[config.mk]
export PLATFORM = asap7
export DESIGN_NAME = jtag_uart_fifo_slave
export DESIGN_NICKNAME = d
export VERILOG_FILES = /design/src/rtl/jtag_uart_pkg.sv /design/src/rtl/jtag_uart_sync_fifo.sv /design/src/rtl/jtag_uart_fifo_slave.sv
export SDC_FILE = /design/constraint.sdc
export NUM_CORES = 1
export LEC_CHECK = 0
export ABC_AREA = 1
export BUFFER_PORTS_ARGS = -buffer_cell BUFx2_ASAP7_75t_R
export CORE_ASPECT_RATIO = 0.6
export CORE_MARGIN = 1.2
export CORE_UTILIZATION = 35
export CORNER = WC
export CTS_CLUSTER_SIZE = 20
export DETAILED_ROUTE_END_ITERATION = 8
export HOLD_SLACK_MARGIN = 5.0
export SLEW_MARGIN = 25
export SYNTH_ARGS = -nofsm -noshare
export SYNTH_HDL_FRONTEND = slang
export SYNTH_HIERARCHICAL = 1
export SYNTH_MINIMUM_KEEP_SIZE = 0
export SYNTH_SLANG_ARGS = --single-unit
[constraint.sdc]
# times in ps, capacitances in fF
create_clock -name clk -period 745 [get_ports clk]
set_clock_uncertainty 15 [all_clocks]
set_input_delay 149 -clock clk [delete_from_list [all_inputs] [get_ports clk]]
set_output_delay 149 -clock clk [all_outputs]
set_load 5 [all_outputs]
[src/rtl/jtag_uart_pkg.sv]
// Shared register map, bit positions and sizing helper for the JTAG UART FIFO slave.
package jtag_uart_pkg;

    localparam logic [1:0] ADDR_DATA    = 2'd0;
    localparam logic [1:0] ADDR_CONTROL = 2'd1;

    localparam int RE_BIT     = 0;
    localparam int WE_BIT     = 1;
    localparam int LB_BIT     = 2;
    localparam int RI_BIT     = 8;
    localparam int WI_BIT     = 9;
    localparam int OVF_BIT    = 14;
    localparam int RVALID_BIT = 15;

    localparam int LEVEL_LSB = 16;

    // A level must represent 0..DEPTH inclusive, hence one bit more than the pointer.
    function automatic int level_w(input int depth);
        return $clog2(depth) + 1;
    endfunction

endpackage

[src/rtl/jtag_uart_sync_fifo.sv]
// Single-clock FIFO with occupancy level; push is ignored when full, pop when empty.
module jtag_uart_sync_fifo
    import jtag_uart_pkg::*;
#(
    parameter int W     = 8,
    parameter int DEPTH = 64
) (
    input  logic                      clk,
    input  logic                      reset,
    input  logic                      push,
    input  logic [W-1:0]              push_data,
    input  logic                      pop,
    output logic [W-1:0]              pop_data,
    output logic                      full,
    output logic                      empty,
    output logic [level_w(DEPTH)-1:0] level
);

    localparam int AW = $clog2(DEPTH);
    localparam int LW = level_w(DEPTH);

    logic [W-1:0]  mem_q [DEPTH];
    logic [AW-1:0] wr_ptr_q, wr_ptr_d;
    logic [AW-1:0] rd_ptr_q, rd_ptr_d;
    logic [LW-1:0] level_q, level_d;
    logic          push_ok, pop_ok;

    assign full     = (level_q == LW'(DEPTH));
    assign empty    = (level_q == '0);
    assign level    = level_q;
    assign pop_data = mem_q[rd_ptr_q];

    // Pointers wrap naturally because DEPTH is a power of two.
    always_comb begin
        push_ok  = push && !full;
        pop_ok   = pop && !empty;
        wr_ptr_d = wr_ptr_q + AW'(push_ok);
        rd_ptr_d = rd_ptr_q + AW'(pop_ok);
        level_d  = level_q + LW'(push_ok) - LW'(pop_ok);
    end

    always_ff @(posedge clk or posedge reset) begin
        if (reset) begin
            wr_ptr_q <= '0;
            rd_ptr_q <= '0;
            level_q  <= '0;
        end else begin
            wr_ptr_q <= wr_ptr_d;
            rd_ptr_q <= rd_ptr_d;
            level_q  <= level_d;
        end
    end

    always_ff @(posedge clk) begin
        if (push_ok) begin
            mem_q[wr_ptr_q] <= push_data;
        end
    end

endmodule

[src/rtl/jtag_uart_fifo_slave.sv]
// JTAG UART Avalon-MM slave with TX/RX FIFOs, status/control register and level interrupt.
// Optional internal TX->RX loopback is built when JTAG_UART_LOOPBACK_EN is defined.
module jtag_uart_fifo_slave
    import jtag_uart_pkg::*;
#(
    parameter int DATA_W   = 8,
    parameter int TX_DEPTH = 64,
    parameter int RX_DEPTH = 64
) (
    input  logic              clk,
    input  logic              reset,
    input  logic [1:0]        avs_controlSlave_address,
    input  logic              avs_controlSlave_read,
    input  logic              avs_controlSlave_write,
    input  logic [31:0]       avs_controlSlave_writedata,
    output logic [31:0]       avs_controlSlave_readdata,
    output logic              avs_controlSlave_irq,
    output logic [DATA_W-1:0] tx_data,
    output logic              tx_valid,
    input  logic              tx_ready,
    input  logic [DATA_W-1:0] rx_data,
    input  logic              rx_valid,
    output logic              rx_ready
);

    localparam int TX_LW = level_w(TX_DEPTH);
    localparam int RX_LW = level_w(RX_DEPTH);

    logic              tx_push, tx_pop, tx_full, tx_empty;
    logic [DATA_W-1:0] tx_head;
    logic [TX_LW-1:0]  tx_level, tx_space;
    logic              rx_push, rx_pop, rx_full, rx_empty;
    logic [DATA_W-1:0] rx_head, rx_push_data;
    logic [RX_LW-1:0]  rx_level, rx_level_after;

    logic [31:0] readdata_q, readdata_d;
    logic        irq_q, irq_d;
    logic        re_q, re_d;
    logic        we_q, we_d;
    logic        ovf_q, ovf_d;
    logic        data_wr, ctrl_wr, data_rd, ri, wi;
    logic        unused_wd;
`ifdef JTAG_UART_LOOPBACK_EN
    logic        lb_q, lb_d;
    logic        lb_pop;
`endif

    assign unused_wd = ^avs_controlSlave_writedata;

    always_comb begin
        data_wr = avs_controlSlave_write && (avs_controlSlave_address == ADDR_DATA);
        ctrl_wr = avs_controlSlave_write && (avs_controlSlave_address == ADDR_CONTROL);
        // A write in the same cycle wins: the read still returns status but never pops.
        data_rd = avs_controlSlave_read && !avs_controlSlave_write &&
                  (avs_controlSlave_address == ADDR_DATA);

        tx_push        = data_wr && !tx_full;
        rx_pop         = data_rd && !rx_empty;
        tx_space       = TX_LW'(TX_DEPTH) - tx_level;
        rx_level_after = rx_level - RX_LW'(rx_pop);

        ri    = re_q && (rx_level != '0);
        wi    = we_q && (tx_space >= TX_LW'(TX_DEPTH / 2));
        irq_d = ri || wi;

        re_d  = re_q;
        we_d  = we_q;
        ovf_d = ovf_q;
`ifdef JTAG_UART_LOOPBACK_EN
        lb_d  = lb_q;
`endif
        if (ctrl_wr) begin
            re_d = avs_controlSlave_writedata[RE_BIT];
            we_d = avs_controlSlave_writedata[WE_BIT];
`ifdef JTAG_UART_LOOPBACK_EN
            lb_d = avs_controlSlave_writedata[LB_BIT];
`endif
            if (avs_controlSlave_writedata[OVF_BIT]) begin
                ovf_d = 1'b0;
            end
        end
        if (data_wr && tx_full) begin
            ovf_d = 1'b1;
        end

        readdata_d = readdata_q;
        if (avs_controlSlave_read) begin
            readdata_d = '0;
            case (avs_controlSlave_address)
                ADDR_DATA: begin
                    readdata_d[LEVEL_LSB +: 16] = 16'(rx_level_after);
                    if (rx_pop) begin
                        readdata_d[DATA_W-1:0]  = rx_head;
                        readdata_d[RVALID_BIT]  = 1'b1;
                    end
                end
                ADDR_CONTROL: begin
                    readdata_d[LEVEL_LSB +: 16] = 16'(tx_space);
                    readdata_d[OVF_BIT]         = ovf_q;
                    readdata_d[WI_BIT]          = wi;
                    readdata_d[RI_BIT]          = ri;
                    readdata_d[WE_BIT]          = we_q;
                    readdata_d[RE_BIT]          = re_q;
`ifdef JTAG_UART_LOOPBACK_EN
                    readdata_d[LB_BIT]          = lb_q;
`endif
                end
                default: ;
            endcase
        end
    end

`ifdef JTAG_UART_LOOPBACK_EN
    // Loopback hides both external streams and moves one char per cycle TX->RX.
    always_comb begin
        lb_pop       = lb_q && !tx_empty && !rx_full;
        tx_valid     = !lb_q && !tx_empty;
        rx_ready     = !lb_q && !rx_full;
        tx_pop       = lb_q ? lb_pop : (tx_valid && tx_ready);
        rx_push      = lb_q ? lb_pop : (rx_valid && rx_ready);
        rx_push_data = lb_q ? tx_head : rx_data;
    end
`else
    always_comb begin
        tx_valid     = !tx_empty;
        rx_ready     = !rx_full;
        tx_pop       = tx_valid && tx_ready;
        rx_push      = rx_valid && rx_ready;
        rx_push_data = rx_data;
    end
`endif

    assign tx_data                   = tx_head;
    assign avs_controlSlave_readdata = readdata_q;
    assign avs_controlSlave_irq      = irq_q;

    always_ff @(posedge clk or posedge reset) begin
        if (reset) begin
            readdata_q <= '0;
            irq_q      <= 1'b0;
            re_q       <= 1'b0;
            we_q       <= 1'b0;
            ovf_q      <= 1'b0;
`ifdef JTAG_UART_LOOPBACK_EN
            lb_q       <= 1'b0;
`endif
        end else begin
            readdata_q <= readdata_d;
            irq_q      <= irq_d;
            re_q       <= re_d;
            we_q       <= we_d;
            ovf_q      <= ovf_d;
`ifdef JTAG_UART_LOOPBACK_EN
            lb_q       <= lb_d;
`endif
        end
    end

    jtag_uart_sync_fifo #(
        .W     (DATA_W),
        .DEPTH (TX_DEPTH)
    ) u_tx_fifo (
        .clk       (clk),
        .reset     (reset),
        .push      (tx_push),
        .push_data (avs_controlSlave_writedata[DATA_W-1:0]),
        .pop       (tx_pop),
        .pop_data  (tx_head),
        .full      (tx_full),
        .empty     (tx_empty),
        .level     (tx_level)
    );

    jtag_uart_sync_fifo #(
        .W     (DATA_W),
        .DEPTH (RX_DEPTH)
    ) u_rx_fifo (
        .clk       (clk),
        .reset     (reset),
        .push      (rx_push),
        .push_data (rx_push_data),
        .pop       (rx_pop),
        .pop_data  (rx_head),
        .full      (rx_full),
        .empty     (rx_empty),
        .level     (rx_level)
    );

endmodule

-- Yosys cells after proc, flatten, opt, wreduce, memory -nomap -nowiden
Memory sizes are Yosys's and may differ from the RTL's.
Index checks and enable logic that the tools add are counted.
- add/subtract/negate cells: 10
- order comparisons: 1
- equality and inequality tests: 3
- mux-type cells: 15
- reduce and logical (&&, ||, !) cells: 28
- operator list (operator ; number):
    adder 6 x 1 -> 6 bit ; 4
    subtractor 7 x 1 -> 7 bit ; 3
    logical AND 1 bit ; 15
    adder 7 x 1 -> 7 bit ; 2
    == test 7 bit, second input constant ; 2
    logical NOT 7 bit ; 2
    case mux 7 bit (2 select lines) ; 1
    two-way mux 1 bit ; 10
    two-way mux 8 bit ; 1
    greater-or-equal comparator 7 x 6 -> 1 bit, second input constant ; 1
    nonzero test 7 bit ; 1
    subtractor 7 bit, first input constant ; 1
    two-way mux 6 bit ; 1
    logical NOT 1 bit ; 5
    case mux 2 bit (2 select lines) ; 1
    nonzero test 2 bit ; 2
    == test 2 x 1 -> 1 bit, second input constant ; 1
    logical NOT 2 bit ; 1
    two-way mux 2 bit ; 1
    AND reduction 2 bit ; 1
    logical OR 1 bit ; 1
- flip-flop bits (word level): 70
- bits in writable memories: 1024
- output and inout bits: 43
- memories: 2
- memory list (name ; depth ; bits a word ; read ports ; clocked after Yosys merged registers in ; write ports ; line ; text):
    u_rx_fifo.mem_q ; 64 ; 8 ; 1 ; 0 ; 1 ; jtag_uart_sync_fifo.sv:22 ; logic [W-1:0] mem_q [DEPTH];
    u_tx_fifo.mem_q ; 64 ; 8 ; 1 ; 0 ; 1 ; jtag_uart_sync_fifo.sv:22 ;

-- Longest topological paths before layout
Gate-level depths: netlist (run 1).
- word-level depth: 6
- gate-level depth with buffers: 18
- gate-level depth less buffers: 16

-- Cells and area by module
The synthesis (run 1) kept the hierarchy.
- by module, submodules not included (module ; instances ; cells each ; area an instance (um^2) ; sequential area each (um^2)):
    jtag_uart_sync_fifo (u_rx_fifo) ; 1 ; 3094 ; 402.073 ; 156.502
    jtag_uart_sync_fifo (u_tx_fifo) ; 1 ; 3135 ; 396.095 ; 156.502
    jtag_uart_fifo_slave ; 1 ; 183 ; 22.803 ; 8.719

-- Least setup slack after synthesis (run 1)
Ideal clock, no wire load.
- path kind: register -> register
- start point: register u_rx_fifo.level_q[1], in the netlist u_rx_fifo/level[1]
- end point: register u_rx_fifo.level_q[6], in the netlist u_rx_fifo/level[6]
- setup time: 34.2 ps
- arrival time: 729.4 ps
- data required time: 695.8 ps
- slack: -33.6 ps
- cell stages (with the launch flop): 17
- path buffers: 1
- clock period less this slack: 778.6 ps
- path through: DFFASRHQNx1 -> AND2x2 -> NAND2x1 -> NOR2x1 -> NOR2x2 -> AND3x1 -> BUFx6f -> INVx1 -> AOI21x1 -> XNOR2x2 -> NOR2x1 -> FAx1 -> INVx1 -> AND3x1 -> AND3x1 -> AO21x1 -> XOR2x2
- RTL lines (item ; line ; text):
    start, declared ; jtag_uart_sync_fifo.sv:25 ; logic [LW-1:0] level_q, level_d;
    start signal, assigned ; jtag_uart_sync_fifo.sv:50 ; level_q <= level_d;
    logical NOT 7 bit ; jtag_uart_sync_fifo.sv:29 ; assign empty = (level_q == '0);
    named net rx_empty ; jtag_uart_fifo_slave.sv:32 ; logic rx_push, rx_pop, rx_full, rx_empty;
    logical NOT 1 bit ; jtag_uart_fifo_slave.sv:58 ; rx_pop = data_rd && !rx_empty;
    logical AND 1 bit ; jtag_uart_fifo_slave.sv:58 ;
    named net rx_pop ; jtag_uart_fifo_slave.sv:32 ;
    logical AND 1 bit ; jtag_uart_sync_fifo.sv:36 ; pop_ok = pop && !empty;
    subtractor 7 x 1 -> 7 bit ; jtag_uart_sync_fifo.sv:39 ; level_d = level_q + LW'(push_ok) - LW'(pop_ok);
    named net u_rx_fifo.level_d[6] ; jtag_uart_sync_fifo.sv:25 ;
The timed path passes the listed nets, and every way through them passes these cells.
A chain may end at the register's enable or synchronous reset.

-- Worst setup path in the final report (run 1)
- start point: register u_tx_fifo.rd_ptr_q[0]
- end point: output tx_data[4]
- word-level cells in the longest chain between the ends: 1
- RTL lines (item ; line ; text):
    start, declared ; jtag_uart_sync_fifo.sv:24 ; logic [AW-1:0] rd_ptr_q, rd_ptr_d;
    start signal, assigned ; jtag_uart_sync_fifo.sv:49 ; rd_ptr_q <= rd_ptr_d;
    memory read (64 x 8 bit) ; - ;
    end, declared ; jtag_uart_fifo_slave.sv:18 ; output logic [DATA_W-1:0] tx_data,
No other way between the ends.

==> results.cfg, run 1 <==
[outcome]
status = finished, violations left
violations = negative setup slack

[cts]
cts-buffers-inserted = 61
cts_max_level = 2
clk_latency_ps = 139
clkTransAtPathRegs_ps = 23
cts_tree = built
clock_path_buffers = 3
cts.sinks = 1085
clockRootBuffer = BUFx16f

[grt]
grt_pass1_wl_um = 27900
grt_remaining_overflow = 0
grt_max_degree = 89
grt_pass1_vias = 45800
grt_usage_pct = 8.57

[logic_synthesis]
syn_inst = 6412
synth-compound-area-share_pct = 29.3
synth_comb_area_leader = compound AO/OA/AOI/OAI gates
synth_xor_area_share_pct = 0.939
synthDistinctLibCells = 48
synth_fa_ha_area_share_pct = 0.0497
synth_flop_cell = DFFHQNx1
ys_ff_latch = 1085
synthArstFlopShare_pct = 5.62
synth_area_per_cell_um2 = 0.128
syn_area_um2 = 821
yosys.area_share.simple_pct = 22.1
seq_area_frac_synth_pct = 39.2
yosysWarningCount = 34

[critical_path]
startpoint_type = register
rr_worst_depth = 14
worst_ep_required_time_ps = 581
arrival_ps = 641
end_kind = primary output
critical_path_class = reg -> out
cp_max_fo = 88

[timing]
clock.fmax_mhz = 1240
setup_ws_ps = -59.9
holdWs_ps = 42.1
final_hold_viol_count = 0
setup_viol = 8
tns_ps = -391
relSlewSlack_pct = 23.5
tightest_slew_ps = 245
rsz0062_at_grt = true
min_period_over_period_pct = 108
period_needed_ps = 805
maxSlewViolCount = 0

[final_layout]
finalNonFillerCells = 6775
drive_above_1_share_pct = 18.5
fin_nets = 6380
area_growth_pct = 4.22
num_antenna_cells = 0
fin_area_um2 = 856

[floorplanning]
rows = 138
dieArea_um2 = 2590
chipHeight_um = 39.9
ios = 91
start_util_pct = 35.3
die_w_um = 64.9
core_um2 = 2330

[place]
place_inst = 6628
place_ws_ps = 0.984
place_area_um2 = 814
dpl.hpwl_um = 12700
gp_congestion = 0.574
port_buffers = 54

[drt]
dr.pass1.iters = 4
drtAntennaViolNets = 0
vias = 54000
drt_iter0_markers = 838
post_drt_via_cell_ratio = 7.97
routedWlPerCell_um = 2.83
remaining_drc_errors = 0
wirelength_um = 19100

[pwr]
irDropWorstVdd_mv = 3.07
p_per_area_nw_per_um2 = 7830
cellLeakagePower_nw = 9870

[min_path]
min_path_cells = 3
hp-class = in -> reg

[job]
maxCapViolCount = 0
==> synthesized netlist by cell type (4+ instances only) <==
cell         number  area, um^2
AND2x2           21        1.84
AND2x4            4       0.583
AND3x1           39        3.41
AO21x1          801        70.1
AO21x2           88        8.98
AO32x1            7       0.816
AOI211x1         84        14.7
AOI21x1         259        30.2
BUFx2           327        23.8
BUFx3            67        5.86
BUFx4             8       0.816
BUFx4f           20        2.33
BUFx5            22        2.57
BUFx6f           60        8.75
DFFASRHQNx1      61        23.1
DFFHQNx1       1024         299
INVx1           547        23.9
NAND2x1         420        36.7
NAND2x2          94        13.7
NAND3x1          39        6.25
NOR2x1         1179         103
NOR2x2           41        5.98
OA21x2          390        39.8
OAI21x1         641        74.8
OR2x2            68        5.95
OR3x1            20        1.75
XNOR2x2          13        2.08
XOR2x2           34        5.45
==> flip-flops by register name, indices dropped and copies added, names as in the netlist <==
| register | cells |
|---|---|
| u_tx_fifo/rd_ptr_q | 6 |
| ovf_q | 1 |
| avs_controlSlave_readdata | 19 |
| u_tx_fifo/level | 7 |
| u_tx_fifo/wr_ptr_q | 6 |
| u_rx_fifo/wr_ptr_q | 6 |
| u_rx_fifo/rd_ptr_q | 6 |
| re_q | 1 |
| avs_controlSlave_irq | 1 |
| u_rx_fifo/mem_q | 512 |
| we_q | 1 |
| u_tx_fifo/mem_q | 512 |
| u_rx_fifo/level | 7 |
==> per-layer routing <==
| metal | vias up | wire length [um] | GRT usage [%] |
|---|---|---|---|
| M7 | - | 0 | 0 |
| M6 | 0 | 0 | 0 |
| M5 | 0 | 204 | 0.795 |
| M4 | 172 | 1940 | 2.36 |
| M3 | 2683 | 7790 | 14.2 |
| M2 | 30700 | 9210 | 24.9 |
| M1 | 20400 | - | - |
==> worst paths after layout <==
kind / from / to / slack (ps)
worst max-delay path: u_tx_fifo/rd_ptr_q[0] / tx_data[4] / -60
worst min-delay path: rx_data[1] / u_rx_fifo/mem_q[7][1] / 42
worst max register to register: u_tx_fifo/level[4] / u_tx_fifo/mem_q[15][1] / 24
worst min register to register: re_q / avs_controlSlave_irq / 60
max in group asynchronous: reset / avs_controlSlave_readdata[1] / 547
min in group asynchronous: reset / ovf_q / 43
==> cell families (layout without fill, tap and decap cells) <==
| group | count (synthesis) | after routing |
|---|---|---|
| xor gates and xnor gates | 48 | 48 |
| other | 4 | 74 |
| adders and majority gates | 2 | 2 |
| DFF | 1085 | 1085 |
| AOI/OAI and AO/OA | 2277 | 2277 |
| and+or+nand+nor | 1936 | 1936 |
| buffers and inverters | 1060 | 937 |
==> power breakdown <==
part / internal [mW] / switching [mW] / total, mW
registers: 1.98 / 0.215 / 2.20
clock network: 0.697 / 0.472 / 1.17
logic: 1.37 / 1.96 / 3.33
==> stage by stage <==
stage | util, % | power [mW]
floorplan | - | 4.97
global placement | 34.9 | 5.42
detailed placement | 35.0 | 5.45
CTS | 36.5 | 6.67
global route | 36.8 | 6.93
finish | 36.8 | 6.70
==> layout make-up <==
class | instances | area [um^2]
repair inverters | 1 | 0.0729
clock buffers | 88 | 29.6
well taps | 416 | 12.1
multi-input cells | 4263 | 430
flip-flops and latches | 1085 | 322
clock inverters | 4 | 0.306
fillers | 10500 | 1470
repair buffers | 292 | 33.3
tie cells | 74 | 3.24
inverters | 552 | 25.4
==> worst max-delay path, stage by stage, from the launching register on <==
cell,delay (ps)
DFFASRHQNx1,100
BUFx6f,49
BUFx24,58
AO21x1,51
AOI21x1,29
NOR2x1,23
OAI21x1,22
AOI21x1,41
OAI21x1,37
NAND2x1,24
BUFx3,40
==> cells in the final DEF, fill, tap and decap left out, types with 42 or more instances in the layout <==
cell	synthesis	final
NAND2x2	94	96
BUFx2	327	156
OA21x2	390	390
TIEHIx1	3	61
NAND2x1	420	418
BUFx3	67	42
AOI21x1	259	259
AO21x2	88	88
BUFx24	0	60
OAI21x1	641	641
DFFHQNx1	1024	1024
BUFx6f	60	47
DFFASRHQNx1	61	61
AO21x1	801	801
INVx1	547	523
NOR2x1	1179	1179
OR2x2	68	68
AOI211x1	84	84
==> what timing repair did <==
item | in CTS | in global routing
hold endpoints to repair | 3 | 0
setup endpoints to repair | 12 | 59
setup buffers | 12 | 3
hold buffers | 1 | 0
gates cloned | 12 | 5
pin swaps | 9 | 8
resized for setup | 111 | 18
No activity file was read; power rests on OpenSTA's default activity.
==> inputs of run 2 (changes only) <==
--- a/config.mk
+++ b/config.mk
@@ -14,4 +14,5 @@
 export CTS_CLUSTER_SIZE = 20
 export DETAILED_ROUTE_END_ITERATION = 8
+export GPL_TIMING_DRIVEN = 0
 export HOLD_SLACK_MARGIN = 5.0
 export SLEW_MARGIN = 25
==> constraint.sdc (replaced) <==
# times in ps, capacitances in fF
create_clock -name clk -period 745 [get_ports clk]
set_clock_uncertainty 15 [all_clocks]
set_input_delay 223.5 -clock clk [delete_from_list [all_inputs] [get_ports clk]]
set_output_delay 223.5 -clock clk [all_outputs]
set_load 5 [all_outputs]
==> results.cfg, run 2 (synthesis gave the netlist of run 1 again) <==
[outcome]
status = finished, violations left
violations = negative setup slack

[cts]
cts_tree = built
cts-buffers-inserted = 61
clkTransAtPathRegs_ps = 23
cts_hold_buf = 0
clockRootBuffer = BUFx16f
clock_path_buffers = 3
cts.sinks = 1085
clk_latency_ps = 140
cts_max_level = 2

[grt]
grt_util_m2_pct = 30.7
grt_max_degree = 22
grt_usage_pct = 10.7
grt_util_m4_pct = 5.16
grt_pass1_wl_um = 33200
grt-busiest-layer = M2
grt_pass1_vias = 48700
m3_usage_pct = 16.3
grt_remaining_overflow = 0

[critical_path]
critical_path_class = reg -> out
slowest_delay_ps = 95
end_kind = primary output
path_depth = 13
crit_buf_inv = 6
path_cells = BUFx3 -> BUFx6f -> BUFx12f -> BUFx12f -> BUFx12f -> NOR2x1 -> OAI21x1 -> NOR2x1 -> OAI21x1 -> AOI21x1 -> OAI21x1 -> NAND2x1 -> BUFx3
startpoint_type = register
slowest_stage = DFFASRHQNx1
rr_worst_depth = 17
worst_ep_required_time_ps = 506
cp_max_fo = 6
cp_top_family = buffers and inverters
arrival_ps = 656

[timing]
setup_viol = 8
relSlewSlack_pct = 27.4
clock.fmax_mhz = 1120
tns_ps = -1107
rsz0062_at_grt = true
maxSlewViolCount = 0
final_hold_viol_count = 0
period_needed_ps = 895
min_period_over_period_pct = 120
tightest_slew_ps = 232
setup_ws_ps = -150

[floorplanning]
dieArea_um2 = 2590
ios = 91
start_util_pct = 35.3
die_w_um = 64.9
chipHeight_um = 39.9
rows = 138
core_um2 = 2330

[job]
maxCapViolCount = 0

[final_layout]
fin_util_pct = 37.7
fin_nets = 6686
fin_area_um2 = 879
mostFrequentLayoutCell = NOR2x1
area_growth_pct = 7.04
num-fill-cells = 10800
drive_above_1_share_pct = 22.0
layout_common_cells = NOR2x1, DFFHQNx1, AO21x1
num_antenna_cells = 0

[min_path]
min_path_cells = 1
hp-class = reg -> reg

[pwr]
p_per_area_nw_per_um2 = 7860
irDropWorstVdd_mv = 3.10
power.total_mw = 6.91
cellLeakagePower_nw = 10500

[place]
place_ws_ps = -132
dpl.hpwl_um = 18300
place_area_um2 = 840
port_buffers = 46
gp_congestion = 0.626

[drt]
wl_m4_um = 3740
post_drt_via_cell_ratio = 8.33
drt_iter0_markers = 1122
dr.pass1.iters = 4
wirelength_um = 24000
vias = 59000
remaining_drc_errors = 0
drtAntennaViolNets = 0
routedLengthm2_um = 10900
wl_m3_um = 8950
routedWlPerCell_um = 3.39
run 2: cell count changes in the layout (fill, tap and decap cells not counted), sizes merged:
| cell | previous run | this run |
|---|---|---|
| BUF | 380 | 679 |
| CKINVDC | 2 | 3 |
| INV | 555 | 554 |
run 2: timing repair:
action,CTS,global route
gates cloned,4,0
pin swaps,31,17
resized for setup,184,4
setup buffers,27,10
setup endpoints to repair,14,10
run 2: layout make-up:
cell class | instances | area, um^2 | area share [%]
clock inverter | 5 | 1.56 | 0.178
timing repair buffer | 91 | 7.77 | 0.884
clock buffer | 80 | 28.4 | 3.23
inverter | 552 | 24.5 | 2.79
buffer | 508 | 49.4 | 5.62
tap | 416 | 12.1 | 1.38
multi-input combinational | 4263 | 430 | 48.9
sequential | 1085 | 322 | 36.6
tie | 74 | 3.24 | 0.368
run 2: layer usage:
layer | vias to the layer above | share of wire [%]
M5 | 10 | 1.6
M7 | - | 0
M1 | 21100 | -
M3 | 4379 | 37
M4 | 293 | 16
M6 | 0 | 0.14
M2 | 33200 | 45
run 2: where the power goes:
group	internal (mW)	switching [mW]	leakage, nW
Combinational	1.39	2.16	6540
Clock	0.679	0.488	648
Sequential	1.98	0.209	3270
run 2: worst paths after layout:
path / from / end / slack [ps]
max in group asynchronous: reset / avs_controlSlave_readdata[19] / 491
max reg2reg: u_tx_fifo/level[1] / u_tx_fifo/level[6] / 26
min reg2reg: re_q / avs_controlSlave_irq / 60
max: u_tx_fifo/rd_ptr_q[0] / tx_data[5] / -150
min: re_q / avs_controlSlave_irq / 60
min in group asynchronous: reset / avs_controlSlave_irq / 123
run 2: metrics by stage:
stage          instances  hold WS, ps
2_1_floorplan       6482         63.9
3_3_place_gp        6944         67.1
3_5_place_dp        6946         67.1
4_1_cts             7062         59.8
5_1_grt             7074         62.3
6_report            7074         59.9
==> inputs of run 3 (changes only) <==
Settings changed: CORE_MARGIN 1.2 to 1.
==> results.cfg, run 3 (synthesis gave the netlist of run 1 again) <==
[timing]
maxSlewViolCount = 0
tns_ps = -1019
min_period_over_period_pct = 118
setup_viol = 8
rsz0062_at_grt = true
clock.fmax_mhz = 1140
final_hold_viol_count = 0
setup_ws_ps = -134
relSlewSlack_pct = 24.7
tightest_slew_ps = 241
period_needed_ps = 879

[outcome]
status = finished, violations left
violations = negative setup slack

[final_layout]
num_antenna_cells = 0
fin_nets = 6690
layout_common_cells = NOR2x1, DFFHQNx1, AO21x1
fin_util_pct = 37.9
mostFrequentLayoutCell = NOR2x1
drive_above_1_share_pct = 22.2
area_growth_pct = 7.40

[grt]
grt_remaining_overflow = 0
grt_pass1_wl_um = 32800
grt_usage_pct = 10.8
grt_max_degree = 24
grt_pass1_vias = 48000

[cts]
cts_hold_buf = 0
clk_latency_ps = 144
cts.sinks = 1085
clock_path_buffers = 3
cts_max_level = 2
clkTransAtPathRegs_ps = 23
cts_tree = built
cts-buffers-inserted = 61
clockRootBuffer = BUFx16f

[drt]
vias = 58100
dr.pass1.iters = 4
drtAntennaViolNets = 0
wl_m4_um = 3800
remaining_drc_errors = 0
wl_m3_um = 8830
routedLengthm2_um = 10800
post_drt_via_cell_ratio = 8.20
wirelength_um = 23800
routedWlPerCell_um = 3.36
drt_iter0_markers = 1073

[critical_path]
end_kind = primary output
crit_path_start = u_tx_fifo/rd_ptr_q[0]
r2r-start = u_rx_fifo/level[0]
arrival_ps = 640
worst_ep_required_time_ps = 506
cp_max_fo = 10
critical_path_class = reg -> out
startpoint_type = register

[floorplanning]
chipHeight_um = 39.5
die_w_um = 64.5
dieArea_um2 = 2550
ios = 91
start_util_pct = 35.3
core_um2 = 2330
rows = 138

[min_path]
hp-start = re_q
hp-class = reg -> reg

[place]
place_ws_ps = -157
port_buffers = 46
gp_congestion = 0.626
dpl.hpwl_um = 18100

[pwr]
p_per_area_nw_per_um2 = 7860
irDropWorstVdd_mv = 3.40
power.total_mw = 6.93
cellLeakagePower_nw = 10500

[job]
maxCapViolCount = 0
==> run 3: cell count changes in the layout (fill, tap and decap cells not counted), moves of 3 or more <==
| cell | change |
|---|---|
| BUFx3 | -10 |
| BUFx12f | +9 |
| NOR2x1 | -6 |
| NOR2x2 | +6 |
| BUFx2 | +4 |
| BUFx4f | +3 |
| BUFx6f | +3 |
==> run 3: layout make-up <==
| cell class | count | area (um^2) |
|---|---|---|
| Fill cell | 10800 | 1450 |
| Multi-Input combinational cell | 4263 | 431 |
| Sequential cell | 1085 | 322 |
| Buffer | 507 | 51.0 |
| Clock buffer | 85 | 28.8 |
| Inverter | 552 | 24.5 |
| Tap cell | 416 | 12.1 |
| Timing Repair Buffer | 96 | 8.38 |
| Tie cell | 74 | 3.24 |
| Clock inverter | 5 | 1.40 |
==> run 3: layer usage <==
layer | vias to the layer above | GRT usage, % | part of all wire, %
M1 | 21100 | - | -
M2 | 32600 | 30.5 | 45
M3 | 4095 | 16.5 | 37
M4 | 270 | 5.62 | 16
M5 | 10 | 1.12 | 1.4
M6 | 0 | 0 | 0.017
M7 | - | 0 | 0
==> run 3: critical path, stage by stage (launching register included) <==
cell	delay, ps
DFFASRHQNx1	93
BUFx6f	40
BUFx3	52
BUFx4f	59
NOR2x1	26
OAI21x1	18
NOR2x1	25
OAI21x1	22
AOI21x1	36
OAI21x1	35
NAND2x1	41
BUFx3	44
==> run 3: what timing repair did <==
| action | 4_1_cts | 5_1_grt |
|---|---|---|
| setup endpoints to repair | 19 | 52 |
| gates cloned | 6 | 0 |
| pin swaps | 30 | 26 |
| setup buffers | 25 | 12 |
| resized for setup | 227 | 16 |
==> run 3: through the flow <==
step                hold slack [ps]  std cells  area, um^2
floorplan                      63.9       6482         824
global placement               67.6       6944         840
detailed placement             67.2       6949         841
CTS                            67.2       7069         880
global route                   68.1       7083         882
finish                         66.1       7083         882
==> run 3: final timing paths <==
path | to | cells after the start | slack, ps
worst max-delay path | tx_data[7] | 11 | -134
worst min-delay path | avs_controlSlave_irq | 1 | 66
worst max register to register | u_rx_fifo/mem_q[59][5] | 16 | 22
worst min register to register | avs_controlSlave_irq | 1 | 66
max in group asynchronous | u_tx_fifo/level[4] | 3 | 485
min in group asynchronous | u_tx_fifo/wr_ptr_q[0] | 2 | 119
==> run 3: where the power goes <==
| part | leakage, nW | switching (mW) | total [mW] | internal [mW] |
|---|---|---|---|---|
| Combinational | 6600 | 2.15 | 3.56 | 1.41 |
| Clock | 655 | 0.489 | 1.17 | 0.686 |
| Sequential | 3270 | 0.208 | 2.19 | 1.98 |
